[src/rtl/block_code_a20_encoder.sv]
// (20,A) block-code encoder: streams the 20 coded bits of one info word per codeword.
// Optional BPSK soft-symbol output is compiled in with `define BLOCK_CODE_SOFT_OUT_EN.
module block_code_a20_encoder #(
  parameter int DATA_WIDTH = 4,
  parameter int CODE_N     = 20,
  parameter int MAX_A      = 13
) (
  input  logic                         clk,
  input  logic                         rst,
  input  logic [MAX_A-1:0]             info_bits,
  input  logic [3:0]                   info_length,
  input  logic                         info_valid,
  output logic                         info_ready,
  output logic                         tx_bit,
`ifdef BLOCK_CODE_SOFT_OUT_EN
  output logic signed [DATA_WIDTH-1:0] tx_symbol,
`endif
  output logic [4:0]                   tx_index,
  output logic                         tx_valid,
  input  logic                         tx_ready,
  output logic                         tx_last
);

  if (CODE_N != 20) begin : g_bad_code_n
    $error("block_code_a20_encoder: CODE_N must be 20");
  end
  if (MAX_A != 13) begin : g_bad_max_a
    $error("block_code_a20_encoder: MAX_A must be 13");
  end
  if (DATA_WIDTH < 2) begin : g_bad_data_width
    $error("block_code_a20_encoder: DATA_WIDTH must be at least 2");
  end

  localparam logic [4:0] LAST_IDX = 5'(CODE_N - 1);

`ifdef BLOCK_CODE_SOFT_OUT_EN
  localparam logic signed [DATA_WIDTH-1:0] SOFT_POS = DATA_WIDTH'((1 << (DATA_WIDTH - 1)) - 1);
  localparam logic signed [DATA_WIDTH-1:0] SOFT_NEG = -SOFT_POS;
`endif

  // Basis rows: bit n of row i is M(i,n).
  function automatic logic [12:0] basis_row(input logic [4:0] i);
    case (i)
      5'd0:    basis_row = 13'b0110000000011;
      5'd1:    basis_row = 13'b0111000000111;
      5'd2:    basis_row = 13'b1111101001001;
      5'd3:    basis_row = 13'b1110100001101;
      5'd4:    basis_row = 13'b1110010001111;
      5'd5:    basis_row = 13'b1110111010011;
      5'd6:    basis_row = 13'b1111101010101;
      5'd7:    basis_row = 13'b1110110011001;
      5'd8:    basis_row = 13'b1111010011011;
      5'd9:    basis_row = 13'b1111001011101;
      5'd10:   basis_row = 13'b1111011100101;
      5'd11:   basis_row = 13'b1110101100111;
      5'd12:   basis_row = 13'b1111110101001;
      5'd13:   basis_row = 13'b1111010101011;
      5'd14:   basis_row = 13'b1010010110001;
      5'd15:   basis_row = 13'b1011011110011;
      5'd16:   basis_row = 13'b1101001110111;
      5'd17:   basis_row = 13'b1100100111001;
      5'd18:   basis_row = 13'b0000011111011;
      5'd19:   basis_row = 13'b0000001100001;
      default: basis_row = 13'b0;
    endcase
  endfunction

  function automatic logic coded_bit(input logic [12:0] info, input logic [4:0] i);
    coded_bit = ^(info & basis_row(i));
  endfunction

  typedef enum logic {IDLE, SEND} state_t;

  state_t             state_q, state_d;
  logic [4:0]         idx_q, idx_d;
  logic [MAX_A-1:0]   info_q, info_d;
  logic               bit_q, bit_d;
  logic [MAX_A-1:0]   len_mask;
  logic [MAX_A-1:0]   masked_info;
  logic               accept;
  logic               beat_done;

  // Lengths above MAX_A naturally saturate to all-ones here.
  always_comb begin
    len_mask = '0;
    for (int n = 0; n < MAX_A; n++) begin
      if (n < int'(info_length)) len_mask[n] = 1'b1;
    end
  end

  assign masked_info = info_bits & len_mask;

  assign tx_valid   = (state_q == SEND);
  assign tx_index   = idx_q;
  assign tx_bit     = bit_q;
  assign tx_last    = (state_q == SEND) && (idx_q == LAST_IDX);
  assign info_ready = !rst && ((state_q == IDLE) || (tx_ready && tx_last));
  assign accept     = info_valid && info_ready;
  assign beat_done  = tx_valid && tx_ready;

  always_comb begin
    state_d = state_q;
    idx_d   = idx_q;
    info_d  = info_q;
    bit_d   = bit_q;
    case (state_q)
      IDLE: begin
        if (accept) begin
          info_d  = masked_info;
          idx_d   = 5'd0;
          bit_d   = coded_bit(masked_info, 5'd0);
          state_d = SEND;
        end
      end
      SEND: begin
        if (beat_done) begin
          if (idx_q != LAST_IDX) begin
            idx_d = idx_q + 5'd1;
            bit_d = coded_bit(info_q, idx_q + 5'd1);
          end else if (accept) begin
            info_d = masked_info;
            idx_d  = 5'd0;
            bit_d  = coded_bit(masked_info, 5'd0);
          end else begin
            idx_d   = 5'd0;
            bit_d   = 1'b0;
            state_d = IDLE;
          end
        end
      end
      default: state_d = IDLE;
    endcase
  end

`ifdef BLOCK_CODE_SOFT_OUT_EN
  logic signed [DATA_WIDTH-1:0] sym_q, sym_d;

  always_comb begin
    sym_d = '0;
    if (state_d == SEND) sym_d = bit_d ? SOFT_NEG : SOFT_POS;
  end

  always_ff @(posedge clk) begin
    if (rst) sym_q <= '0;
    else     sym_q <= sym_d;
  end

  assign tx_symbol = sym_q;
`endif

  always_ff @(posedge clk) begin
    if (rst) begin
      state_q <= IDLE;
      idx_q   <= 5'd0;
      info_q  <= '0;
      bit_q   <= 1'b0;
    end else begin
      state_q <= state_d;
      idx_q   <= idx_d;
      info_q  <= info_d;
      bit_q   <= bit_d;
    end
  end

endmodule
[config.mk]
export PLATFORM = ihp-sg13g2
export DESIGN_NAME = block_code_a20_encoder
export DESIGN_NICKNAME = d
export VERILOG_FILES = /design/src/rtl/block_code_a20_encoder.sv
export SDC_FILE = /design/constraint.sdc
export NUM_CORES = 1
export LEC_CHECK = 0
export BUFFER_PORTS_ARGS = -buffer_cell sg13g2_buf_4
export CAP_MARGIN = 20
export CORE_MARGIN = 20
export CORE_UTILIZATION = 59
export DETAILED_ROUTE_END_ITERATION = 16
export PLACE_DENSITY = 0.82
export SYNTH_ARGS = -nofsm -noshare
export SYNTH_HDL_FRONTEND = slang
export SYNTH_SLANG_ARGS = --single-unit
[constraint.sdc]
create_clock -name clk -period 1.5 [get_ports clk]
set_input_delay 0.15 -clock clk [delete_from_list [all_inputs] [get_ports clk]]
set_output_delay 0.15 -clock clk [all_outputs]
set_load 0.01 [all_outputs]
* Word level (Yosys, flattened, before mapping)
Memory sizes are Yosys's and may differ from the RTL's.
Index checks and enable logic that the tools add are counted.
Widths: inputs -> output; s select.
** Cells by class
- Add/sub/neg operators :: 1
- $lt $le $gt $ge :: 13
- Equal/unequal tests :: 5
- Mux-type cells :: 33
- Bitwise logic cells :: 3
- Reduce and logical (&&, ||, !) cells :: 11
** Operator list (count)
- $mux 13 :: 6
- $and 13x13->13 :: 2
- $pmux 13 s2 :: 1
- $reduce_xor 13->1 :: 2
- $lt 4x4->1 const A :: 5
- $mux 1 :: 20
- $lt 3x4->1 const A :: 4
- $mux 5 :: 3
- $pmux 5 s2 :: 1
- $lt 1x4->1 const A :: 2
- $lt 2x4->1 const A :: 2
- $add 5x1->5 const B :: 1
- $eq 5x5->1 const B :: 1
- $logic_and 1x1->1 :: 5
- $ne 5x5->1 const B :: 1
- $ne 2x2->1 const B :: 2
- $pmux 1 s2 :: 2
- $reduce_and 2->1 :: 2
- $ne 2x1->1 const B :: 1
- $logic_not 1->1 :: 1
- $logic_or 1x1->1 :: 1
- $not 1->1 :: 1
** Word-level totals
- Register bits :: 20
- Memory bits (read-only) :: 416
- Input port bits :: 21
- Output and inout bits :: 9
- Logic and storage cells :: 71
- Memories kept :: 1
** Memory list
- (name not given) :: depth 32, width 13, read ports 1, clocked after Yosys merged registers in 0, wr ports 0, line 43 : case (i)

* Logic depth before layout (Yosys ltp)
Gate-level depths: netlist of the first run.
- Depth in word-level cells :: 10
- Depth in mapped cells :: 11
- Mapped depth without buffers :: 9

* Worst setup path after synthesis of the first run
OpenSTA, ideal clock, no wires.
- Path type :: reg-to-reg
- From :: register idx_q[3], in the netlist tx_index[3]
- To :: register bit_q, in the netlist tx_bit
- Setup time :: 123 ps
- Arrival time :: 1206 ps
- Required time :: 1377 ps
- Setup slack :: 172 ps
- Cell stages (with the launch flop) :: 10
- Path buffers :: 0
- Period minus slack after synthesis :: 1328 ps
- Path through :: dfrbpq_1 -> inv_1 -> o21ai_1 -> a21oi_1 -> o21ai_1 -> xor2_1 -> xnor2_1 -> xnor2_1 -> xnor2_1 -> o21ai_1
** Between the ends
- Longest elaborated chain between the ends :: 10
- Elaborated cells on any way between the ends :: 20
- Classes of those cells :: add/sub (1); eq/ne (3); mux (7); bitwise (1); reduce/logical (7); memory (1)
** RTL lines
- from (decl) :: line 75 : logic [4:0] idx_q, idx_d;
- from (signal assigned) :: line 159 : idx_q <= idx_d;
- $add 5x1->5 / $eq 5x5->1 (equally long branches) :: line 119, 96
- $mem_v2 32x13 / $logic_and 1x1->1 (equally long branches)
- $mux 13 / $logic_and 1x1->1 (equally long branches) :: line 117, 97
- $mux 13 / $logic_or 1x1->1 (equally long branches) :: line 116, 97
- $mux 13 / $logic_and 1x1->1 (equally long branches) :: line 106, 97
- $and 13x13->13 / $logic_and 1x1->1 (equally long branches) :: line 69, 98
- $reduce_xor 13->1 / $mux 1 (equally long branches) :: line 69, 120
- $mux 1 :: line 117 : if (idx_q != LAST_IDX) begin
- $mux 1 :: line 116 : if (beat_done) begin
- $pmux 1 s2 :: line 106 : case (state_q)
- to (signal assigned) :: line 161 : bit_q <= bit_d;
- to (decl) :: line 77 : logic bit_q, bit_d;
Parallel ways exist; a longest one is shown, timed or not. The select of a mux whose other input is x is not followed.
A chain may end at the register's enable or synchronous reset.

* Worst setup path after layout of the first run
- From :: register idx_q[0], in the netlist tx_index[0]
- To :: register bit_q, in the netlist tx_bit
Same word-level chain as after synthesis.

==> impl_metrics.toml, run 1 <==
[global_route]
grt_max_degree = 9
grt_pass1_vias = 1909
grtUsageTotal = 0.0751
use_metal3 = 0.120
grt_pass1_wl_mm = 10.9
antenna_found_initial = 0
grt.busiest_layer = "Metal2"
grt-ovfl-total = 0
metal4_usage = 0.00187
gr-usage-metal2 = 0.187

[placement]
place.gp.congestion = 0.521
hpwl_mm = 5.52
place_ws_ps = -18.1
io_buffers = 29

[setup_path]
r2r_slack_ps = 50
path_class = "flip-flop to flip-flop"
arrival_ps = 1500
critPathCapture = "tx_bit"
cp-startpoint = "tx_index[0]"
worst-r2r-cell-count = 10
r2r-start = "tx_index[0]"
worst_setup_path_end_kind = "flip-flop"
crit_required_ps = 1560
cp-start-kind = "flip-flop"
path_max_fanout = 7
r2r_end = "tx_bit"

[sta]
hold_viol = 0
setup_viol = 0
drv_fanout = 0
period_needed_ps = 1450
slew_viol_final = 0
setup_tns_ps = 0
relSlewSlack = 0.917
fin_skew_ps = 4.62
hold_slack_ps = 128
fmaxAchievable_ghz = 0.691
fin_crit_sh = 0.965
setup_ws_ps = 52.3
worst_slew_pin_slew_ps = 208

[die]
initial_core_util = 0.650
ioPinCount = 30
die_y_um = 114
die_width_um = 114
n_tap_cell = 0
die_area_sq_um = 13100
num_rows = 18
core_area_sq_um = 5030

[min_path]
hp-class = "input pin to flip-flop"

[routing]
viasPerCell = 5.96
routed-via-count = 1871
routedWlPerCell_um = 21.9
drt-pass1-iter-count = 4
totalWireLength_mm = 6.86
route.detailed.drc = 0
final_antenna_net_count = 0
drt_iter0_markers = 184

[cts]
cts_sinks = 20
cts_tree = "built"
clk_pin_slew_ps = 40
hold_buffers = 0
clk_latency_ps = 190
cts_buffers = 5
cts_root_buffer = "buf_4"
h-tree-depth = 2
clock_path_buffers = 2

[yosys]
synth_seq_area_share = 0.300
ys_types = 34
syn_area_sq_um = 3270
yosysWarnings = 1
ys_ff_latch = 20
synth_cells = 242
syn-mean-instance-area_sq_um = 13.5

[outcome]
status = "completed"

[layout]
area_delta_synth_final_pct = 20.1
mostFrequentLayoutCells = "buf_4, o21ai_1, buf_1"
drive_gt1_frac = 0.207
multi_input_area_sq_um = 1950
diodes = 0
final_common_cell = "buf_4"
finish.utilization = 0.780
n_fill_cell = 266
seq_area_sq_um = 989
nNetsFinal = 337

[power_and_ir_drop]
ir_drop_uv = 4590
p_leak_uw = 0.0849
pwr_density_cell_nw_per_um2 = 305

[run]
drv_cap = 0
-- flip-flops by register name (all words and copies together) (netlist names) --
name      count
info_q       13
tx_bit        1
tx_index      5
tx_valid      1
-- layout make-up --
cell class / count / share of cell area
flip-flops and latches: 20 / 0.252
inverters: 9 / 0.0129
tie cells: 20 / 0.0370
clock buffers: 5 / 0.0185
repair buffers: 64 / 0.183
multi-input cells: 196 / 0.497
-- worst min-delay path by stage --
stage / from / end / slack, ps / cells past startpoint
2_1_floorplan: info_bits[5] / info_q[5] / 250 / 2
3_3_place_gp: info_q[2] / info_q[2] / 280 / 2
3_5_place_dp: info_q[5] / info_q[5] / 290 / 2
4_1_cts: info_bits[5] / info_q[5] / 120 / 3
5_1_grt: info_bits[5] / info_q[5] / 130 / 3
6_report: info_bits[5] / info_q[5] / 130 / 3
-- power breakdown --
part	total [uW]	switching, uW	internal, uW
clock network	243	121	123
registers	758	11.6	746
logic	194	97.6	96.3
-- synth_stat cells --
cell type,instances,area share
buf_2,3,0.0083
a21oi_1,23,0.064
and3_1,1,0.0039
a221oi_1,1,0.0044
o21ai_1,31,0.086
and2_1,6,0.017
inv_2,1,0.0022
a21o_1,4,0.016
buf_16,3,0.042
nor4_1,2,0.0067
dfrbpq_1,20,0.30
buf_8,3,0.022
nor3_1,6,0.017
nor2b_1,2,0.0056
tiehi,1,0.0022
buf_4,2,0.0089
nand2_1,17,0.038
inv_1,8,0.013
nor2_1,17,0.038
xor2_1,7,0.031
nand2b_1,13,0.036
nor2b_2,3,0.012
nand2_2,2,0.0067
nor2_2,4,0.013
xnor2_1,10,0.044
buf_1,5,0.011
or2_1,9,0.025
or2_2,1,0.0033
nor3_2,1,0.0050
nand3b_1,7,0.027
nand4_1,5,0.017
nand3_1,14,0.039
a22oi_1,9,0.030
nor4_2,1,0.0067
-- critical path, cell delays in order (launching register included) --
cell and delay [ps]:
dfrbpq_2 230, buf_1 100, nor2b_2 140, o21ai_1 90, a21oi_1 110, o21ai_1 100
xnor2_1 120, xnor2_1 110, xnor2_1 120, xnor2_1 110, o21ai_1 100
-- logic make-up (layout without fill, tap and decap cells) --
kind of cell / after synthesis / in the layout / share of synthesized area
other: 1 / 20 / 0.00222
xor gates and xnor gates: 17 / 17 / 0.0755
and+or+nand+nor: 111 / 111 / 0.315
buffers and inverters: 25 / 78 / 0.107
DFF: 20 / 20 / 0.300
AOI/OAI and AO/OA: 68 / 68 / 0.200
-- stage by stage --
stage | instances | power (uW) | cell area (sq um)
4_1_cts | 309 | 1190 | 3840
3_3_place_gp | 304 | 944 | 3760
6_report | 314 | 1200 | 3920
5_1_grt | 314 | 1230 | 3920
3_5_place_dp | 304 | 947 | 3760
2_1_floorplan | 261 | 891 | 3410
-- metal layers --
metal / wire (um) / share of wire / vias up
Metal2: 3540 / 0.52 / 845
Metal3: 3070 / 0.45 / 51
Metal5: 27 / 0.0039 / -
Metal1: - / - / 972
Metal4: 223 / 0.033 / 3
-- what timing repair did --
action	4_1_cts	5_1_grt
setup buffers	0	5
pin swaps	1	6
setup endpoints to repair	1	10
gates resized for setup	5	11
Power figures use the tool's default switching activity.
==> run 2: changes to the inputs <==
==> constraint.sdc (replaced) <==
create_clock -name clk -period 1.6 [get_ports clk]
set_input_delay 0.16 -clock clk [delete_from_list [all_inputs] [get_ports clk]]
set_output_delay 0.16 -clock clk [all_outputs]
set_load 0.01 [all_outputs]
==> run 2 against run 1 <==
  * Final area is 2.1% lower
  * Total power decreased by 7.2%
  * Maximum frequency is 2.3% lower
  * Routed wire length shrank 8.1%
  * Non-clock buffer count is 7 lower
  * Sequential share of layout area up 0.45 points
  * Sequential power fell by 6.6%
  * Hold slack gained 8.2 ps
  * Critical path depth is the same
  * Die area stayed put
==> impl_metrics.toml, run 2 (synthesized netlist as in run 1, its figures left out) <==
[die]
die_width_um = 114
initial_core_util = 0.650
die_y_um = 114
num_rows = 18
core_area_sq_um = 5030
ioPinCount = 30
n_tap_cell = 0
die_area_sq_um = 13100

[cts]
clock_path_buffers = 2
clk_latency_ps = 190
clk_pin_slew_ps = 40
hold_buffers = 0
cts_tree = "built"
cts_root_buffer = "buf_4"
h-tree-depth = 2
cts_buffers = 5
cts_sinks = 20

[sta]
hold_viol = 0
slew_viol_final = 0
fmaxAchievable_ghz = 0.675
setup_viol = 0
relSlewSlack = 0.930
drv_fanout = 0
setup_ws_ps = 118
rsz0062_at_grt = "false"
setup_tns_ps = 0
worst_slew_pin_slew_ps = 177
fin_crit_sh = 0.926
fin_skew_ps = 2.68
period_needed_ps = 1480

[outcome]
status = "completed"

[layout]
drive_gt1_frac = 0.186
area_delta_synth_final_pct = 17.5
fin_cells = 307
largest_reg_flops = 13
mostFrequentLayoutCells = "buf_4, o21ai_1, a21oi_1"
top_register = "info_q"
final_common_cell = "buf_4"
diodes = 0
nNetsFinal = 330

[setup_path]
crit_top_cell = "xnor2_1"
path_cells = "buf_2, nor2b_2, o21ai_1, a21oi_1, o21ai_1, xnor2_1, xnor2_1, xnor2_1, xnor2_1, o21ai_1"
cp_slowest_cell = "dfrbpq_1"
arrival_ps = 1550
cp_num_buf_inv = 1
crit_required_ps = 1660
cp_top_family = "XOR/XNOR gates"
worst_path_largest_cell_delay_ps = 210
cp-start-kind = "flip-flop"
worst_setup_path_end_kind = "flip-flop"
path_max_fanout = 8
path_class = "flip-flop to flip-flop"

[routing]
drt_iter0_markers = 152
final_antenna_net_count = 0
routed-wl-metal3_mm = 2.88
wl_metal2_mm = 3.29
routedWlPerCell_um = 20.5
drt-pass1-iter-count = 4
totalWireLength_mm = 6.31
routed-via-count = 1789
viasPerCell = 5.83
routed-wl-metal4_um = 133
route.detailed.drc = 0

[global_route]
antenna_found_initial = 0
grt-ovfl-total = 0
grt_pass1_vias = 1799
grt_max_degree = 9
grt_pass1_wl_mm = 10.3
grtUsageTotal = 0.0709

[min_path]
hp-class = "input pin to flip-flop"

[placement]
hpwl_mm = 5.15
io_buffers = 29
dp_cells = 298
place_ws_ps = 95.5
place.gp.congestion = 0.522

[run]
drv_cap = 0

[power_and_ir_drop]
pwr_density_cell_nw_per_um2 = 289
pwr-share-seq = 0.638
p_leak_uw = 0.0904
power.internal_uw = 900
combPwrFrac = 0.159
pwr-share-clk = 0.203
switching_share = 0.188
ir_drop_uv = 6030
fin_total_pwr_uw = 1110
power_switching_uw = 208
[run 2: worst reg2reg max path: cells and delay by family, from the launching register on]
kind            cells  stage delay [ps]
compound gates      4              360
buf+inv             1              150
flops               1              210
simple gates        1              160
xor+xnor            4              480
[run 2: worst paths after layout]
path | start | endpoint | slack (ps) | cells after the start
setup reg to reg | tx_index[0] | tx_bit | 120 | 10
hold reg to reg | info_q[1] | info_q[1] | 300 | 2
hold / removal | info_bits[5] | info_q[5] | 140 | 3
setup / recovery | tx_index[0] | tx_bit | 120 | 10
[run 2: power groups by stage]
stage / Sequential, uW / Combinational, uW / Clock, uW
after floorplan: 715 / 120 / 0
after global placement: 715 / 170 / 0
after detailed placement: 715 / 172 / 0
after CTS: 707 / 173 / 230
after global routing: 708 / 193 / 247
final: 708 / 176 / 225
[run 2: stage by stage]
step                hold slack, ps  area [sq um]   util
global route                   137          3840  0.764
finish                         136          3840  0.764
global placement               287          3730  0.742
detailed placement             292          3730  0.742
floorplan                      259          3410      -
CTS                            132          3800  0.756
[run 2: what timing repair did]
action                     4_1_cts  5_1_grt
gates resized for setup          0        4
setup buffers                    0        4
setup endpoints to repair        0        1
[run 2: layout make-up]
cell class,instances,area [sq um]
clock buffers,5,72.6
flip-flops and latches,20,985
repair buffers,57,657
inverters,9,50.8
fillers,264,1190
multi-input cells,196,1930
tie cells,20,145
[run 2: metal layers]
layer | vias up | share of wire | GRT usage
Metal5 | - | 0 | 0
Metal4 | 0 | 0.021 | 0
Metal3 | 38 | 0.46 | 0.116
Metal2 | 792 | 0.52 | 0.174
Metal1 | 959 | - | -
==> run 3: changes to the inputs <==
--- a/config.mk
+++ b/config.mk
@@ -7,10 +7,12 @@
 export LEC_CHECK = 0
 export BUFFER_PORTS_ARGS = -buffer_cell sg13g2_buf_4
 export CAP_MARGIN = 20
+export CORE_ASPECT_RATIO = 1.5
 export CORE_MARGIN = 20
-export CORE_UTILIZATION = 59
+export CORE_UTILIZATION = 50
+export CTS_BUF_LIST = sg13g2_buf_16
 export DETAILED_ROUTE_END_ITERATION = 16
-export PLACE_DENSITY = 0.82
+export PLACE_DENSITY = 0.71
 export SYNTH_ARGS = -nofsm -noshare
 export SYNTH_HDL_FRONTEND = slang
 export SYNTH_SLANG_ARGS = --single-unit
==> run 3 against run 2 <==
  * Clock power rose to 2.7 times the previous value
  * Critical path depth up 1
  * Combinational power about the same
  * Critical path type unchanged
  * Highest routed layer unchanged
==> impl_metrics.toml, run 3 (synthesized netlist as in run 1, its figures left out) <==
[power_and_ir_drop]
switching_share = 0.170
fin_total_pwr_uw = 1500
power.internal_uw = 1240
pwr-share-clk = 0.406
pwr_density_cell_nw_per_um2 = 369
p_leak_uw = 0.157
power_switching_uw = 254
ir_drop_uv = 6260
pwr-share-seq = 0.476
combPwrFrac = 0.119

[global_route]
grtUsageTotal = 0.0670
grt_pass1_vias = 1794
grt-ovfl-total = 0
grt_pass1_wl_mm = 10.8
antenna_found_initial = 0
grt_max_degree = 9

[die]
ioPinCount = 30
die_y_um = 139
n_tap_cell = 0
die_area_sq_um = 14700
num_rows = 25
core_area_sq_um = 6210
initial_core_util = 0.526
die_width_um = 106

[layout]
mostFrequentLayoutCells = "buf_4, o21ai_1, a21oi_1"
final_area_sq_um = 4070
n_fill_cell = 339
diodes = 0
nNetsFinal = 332
finish.utilization = 0.655
seq_area_sq_um = 983
final_common_cell = "buf_4"
top_register = "info_q"
multi_input_area_sq_um = 1940
largest_reg_flops = 13
area_delta_synth_final_pct = 24.5
drive_gt1_frac = 0.197

[sta]
fmaxAchievable_ghz = 0.660
fin_crit_sh = 0.947
fin_skew_ps = 1.89
period_needed_ps = 1520
worst_slew_pin_slew_ps = 196
hold_viol = 0
setup_tns_ps = 0
setup_viol = 0
relSlewSlack = 0.922
hold_slack_ps = 187
slew_viol_final = 0
drv_fanout = 0

[outcome]
status = "completed"

[cts]
cts_root_buffer = "buf_16"
cts_sinks = 20
clk_pin_slew_ps = 20
h-tree-depth = 2
clk_latency_ps = 130
cts_buffers = 5
cts_tree = "built"
clock_path_buffers = 2

[setup_path]
arrival_ps = 1510
crit_required_ps = 1600
worst_setup_path_end_kind = "flip-flop"
path_max_fanout = 6
path_class = "flip-flop to flip-flop"
worst-r2r-cell-count = 11
r2r-start = "tx_index[1]"
r2r_slack_ps = 80
path_cells = "buf_8, buf_8, xor2_1, or2_1, nand3_1, nand3_1, xnor2_1, xnor2_1, xnor2_1, xnor2_1, o21ai_1"
crit_top_cell = "xnor2_1"
r2r_end = "tx_bit"
worst_path_largest_cell_delay_ps = 220
cp-start-kind = "flip-flop"
cp_slowest_cell = "dfrbpq_2"

[placement]
hpwl_mm = 5.54
dpl_cell_area_sq_um = 3800
io_buffers = 29
place.gp.congestion = 0.498

[routing]
totalWireLength_mm = 6.82
routedWlPerCell_um = 22.1
drt-pass1-iter-count = 4
drt_iter0_markers = 134
routed-via-count = 1816
viasPerCell = 5.88
route.detailed.drc = 0
final_antenna_net_count = 0

[min_path]
min_to = "tx_index[4]"
hp-class = "input pin to flip-flop"
worstHoldStart = "rst"
holdPathStages = 2

[run]
drv_cap = 0
[run 3: layout make-up]
type | count | area share
Inverter | 9 | 0.0125
Sequential cell | 20 | 0.242
Timing Repair Buffer | 59 | 0.178
Tie cell | 20 | 0.0357
Multi-Input combinational cell | 196 | 0.477
Clock buffer | 5 | 0.0558
[run 3: repair_timing]
action                                  in CTS  in global routing
setup buffers                                0                  1
resized for setup                            0                 10
endpoints found under the setup margin       0                  1
hold buffers                                 0                  0
endpoints found under the hold margin        0                  0
[run 3: power groups by stage]
stage	clock network (uW)	logic, uW	registers (uW)
6_report	608	178	713
5_1_grt	636	196	714
4_1_cts	616	175	713
3_5_place_dp	0	173	717
3_3_place_gp	0	171	716
2_1_floorplan	0	120	715
[run 3: layer usage]
layer / wire (um) / global-route usage
Metal2: 3950 / 0.191
Metal5: 0 / 0
Metal3: 2510 / 0.0888
Metal4: 371 / 0
[run 3: how the worst max path moves through the flow]
| stage | from | end | slack, ps | cells past startpoint |
|---|---|---|---|---|
| floorplan | tx_index[3] | tx_bit | 270 | 9 |
| finish | tx_index[1] | tx_bit | 80 | 11 |
| detailed placement | tx_index[2] | tx_bit | 90 | 10 |
| global placement | tx_index[2] | tx_bit | 90 | 10 |
| global route | tx_index[2] | tx_bit | -8 | 10 |
| CTS | tx_index[2] | tx_bit | 40 | 10 |
[run 3: stage by stage]
| step | std cells | setup WS (ps) |
|---|---|---|
| floorplan | 261 | 272 |
| global placement | 303 | 94.0 |
| detailed placement | 303 | 90.8 |
| CTS | 308 | 35.2 |
| global route | 309 | -8.12 |
| finish | 309 | 84.3 |
[run 3: critical path, delay by kind of cell, from the launching register on]
| family | cells | cell delay [ps] |
|---|---|---|
| buf+inv | 2 | 180 |
| flops | 1 | 220 |
| simple gates | 3 | 280 |
| xor+xnor | 5 | 600 |
| compound gates | 1 | 110 |
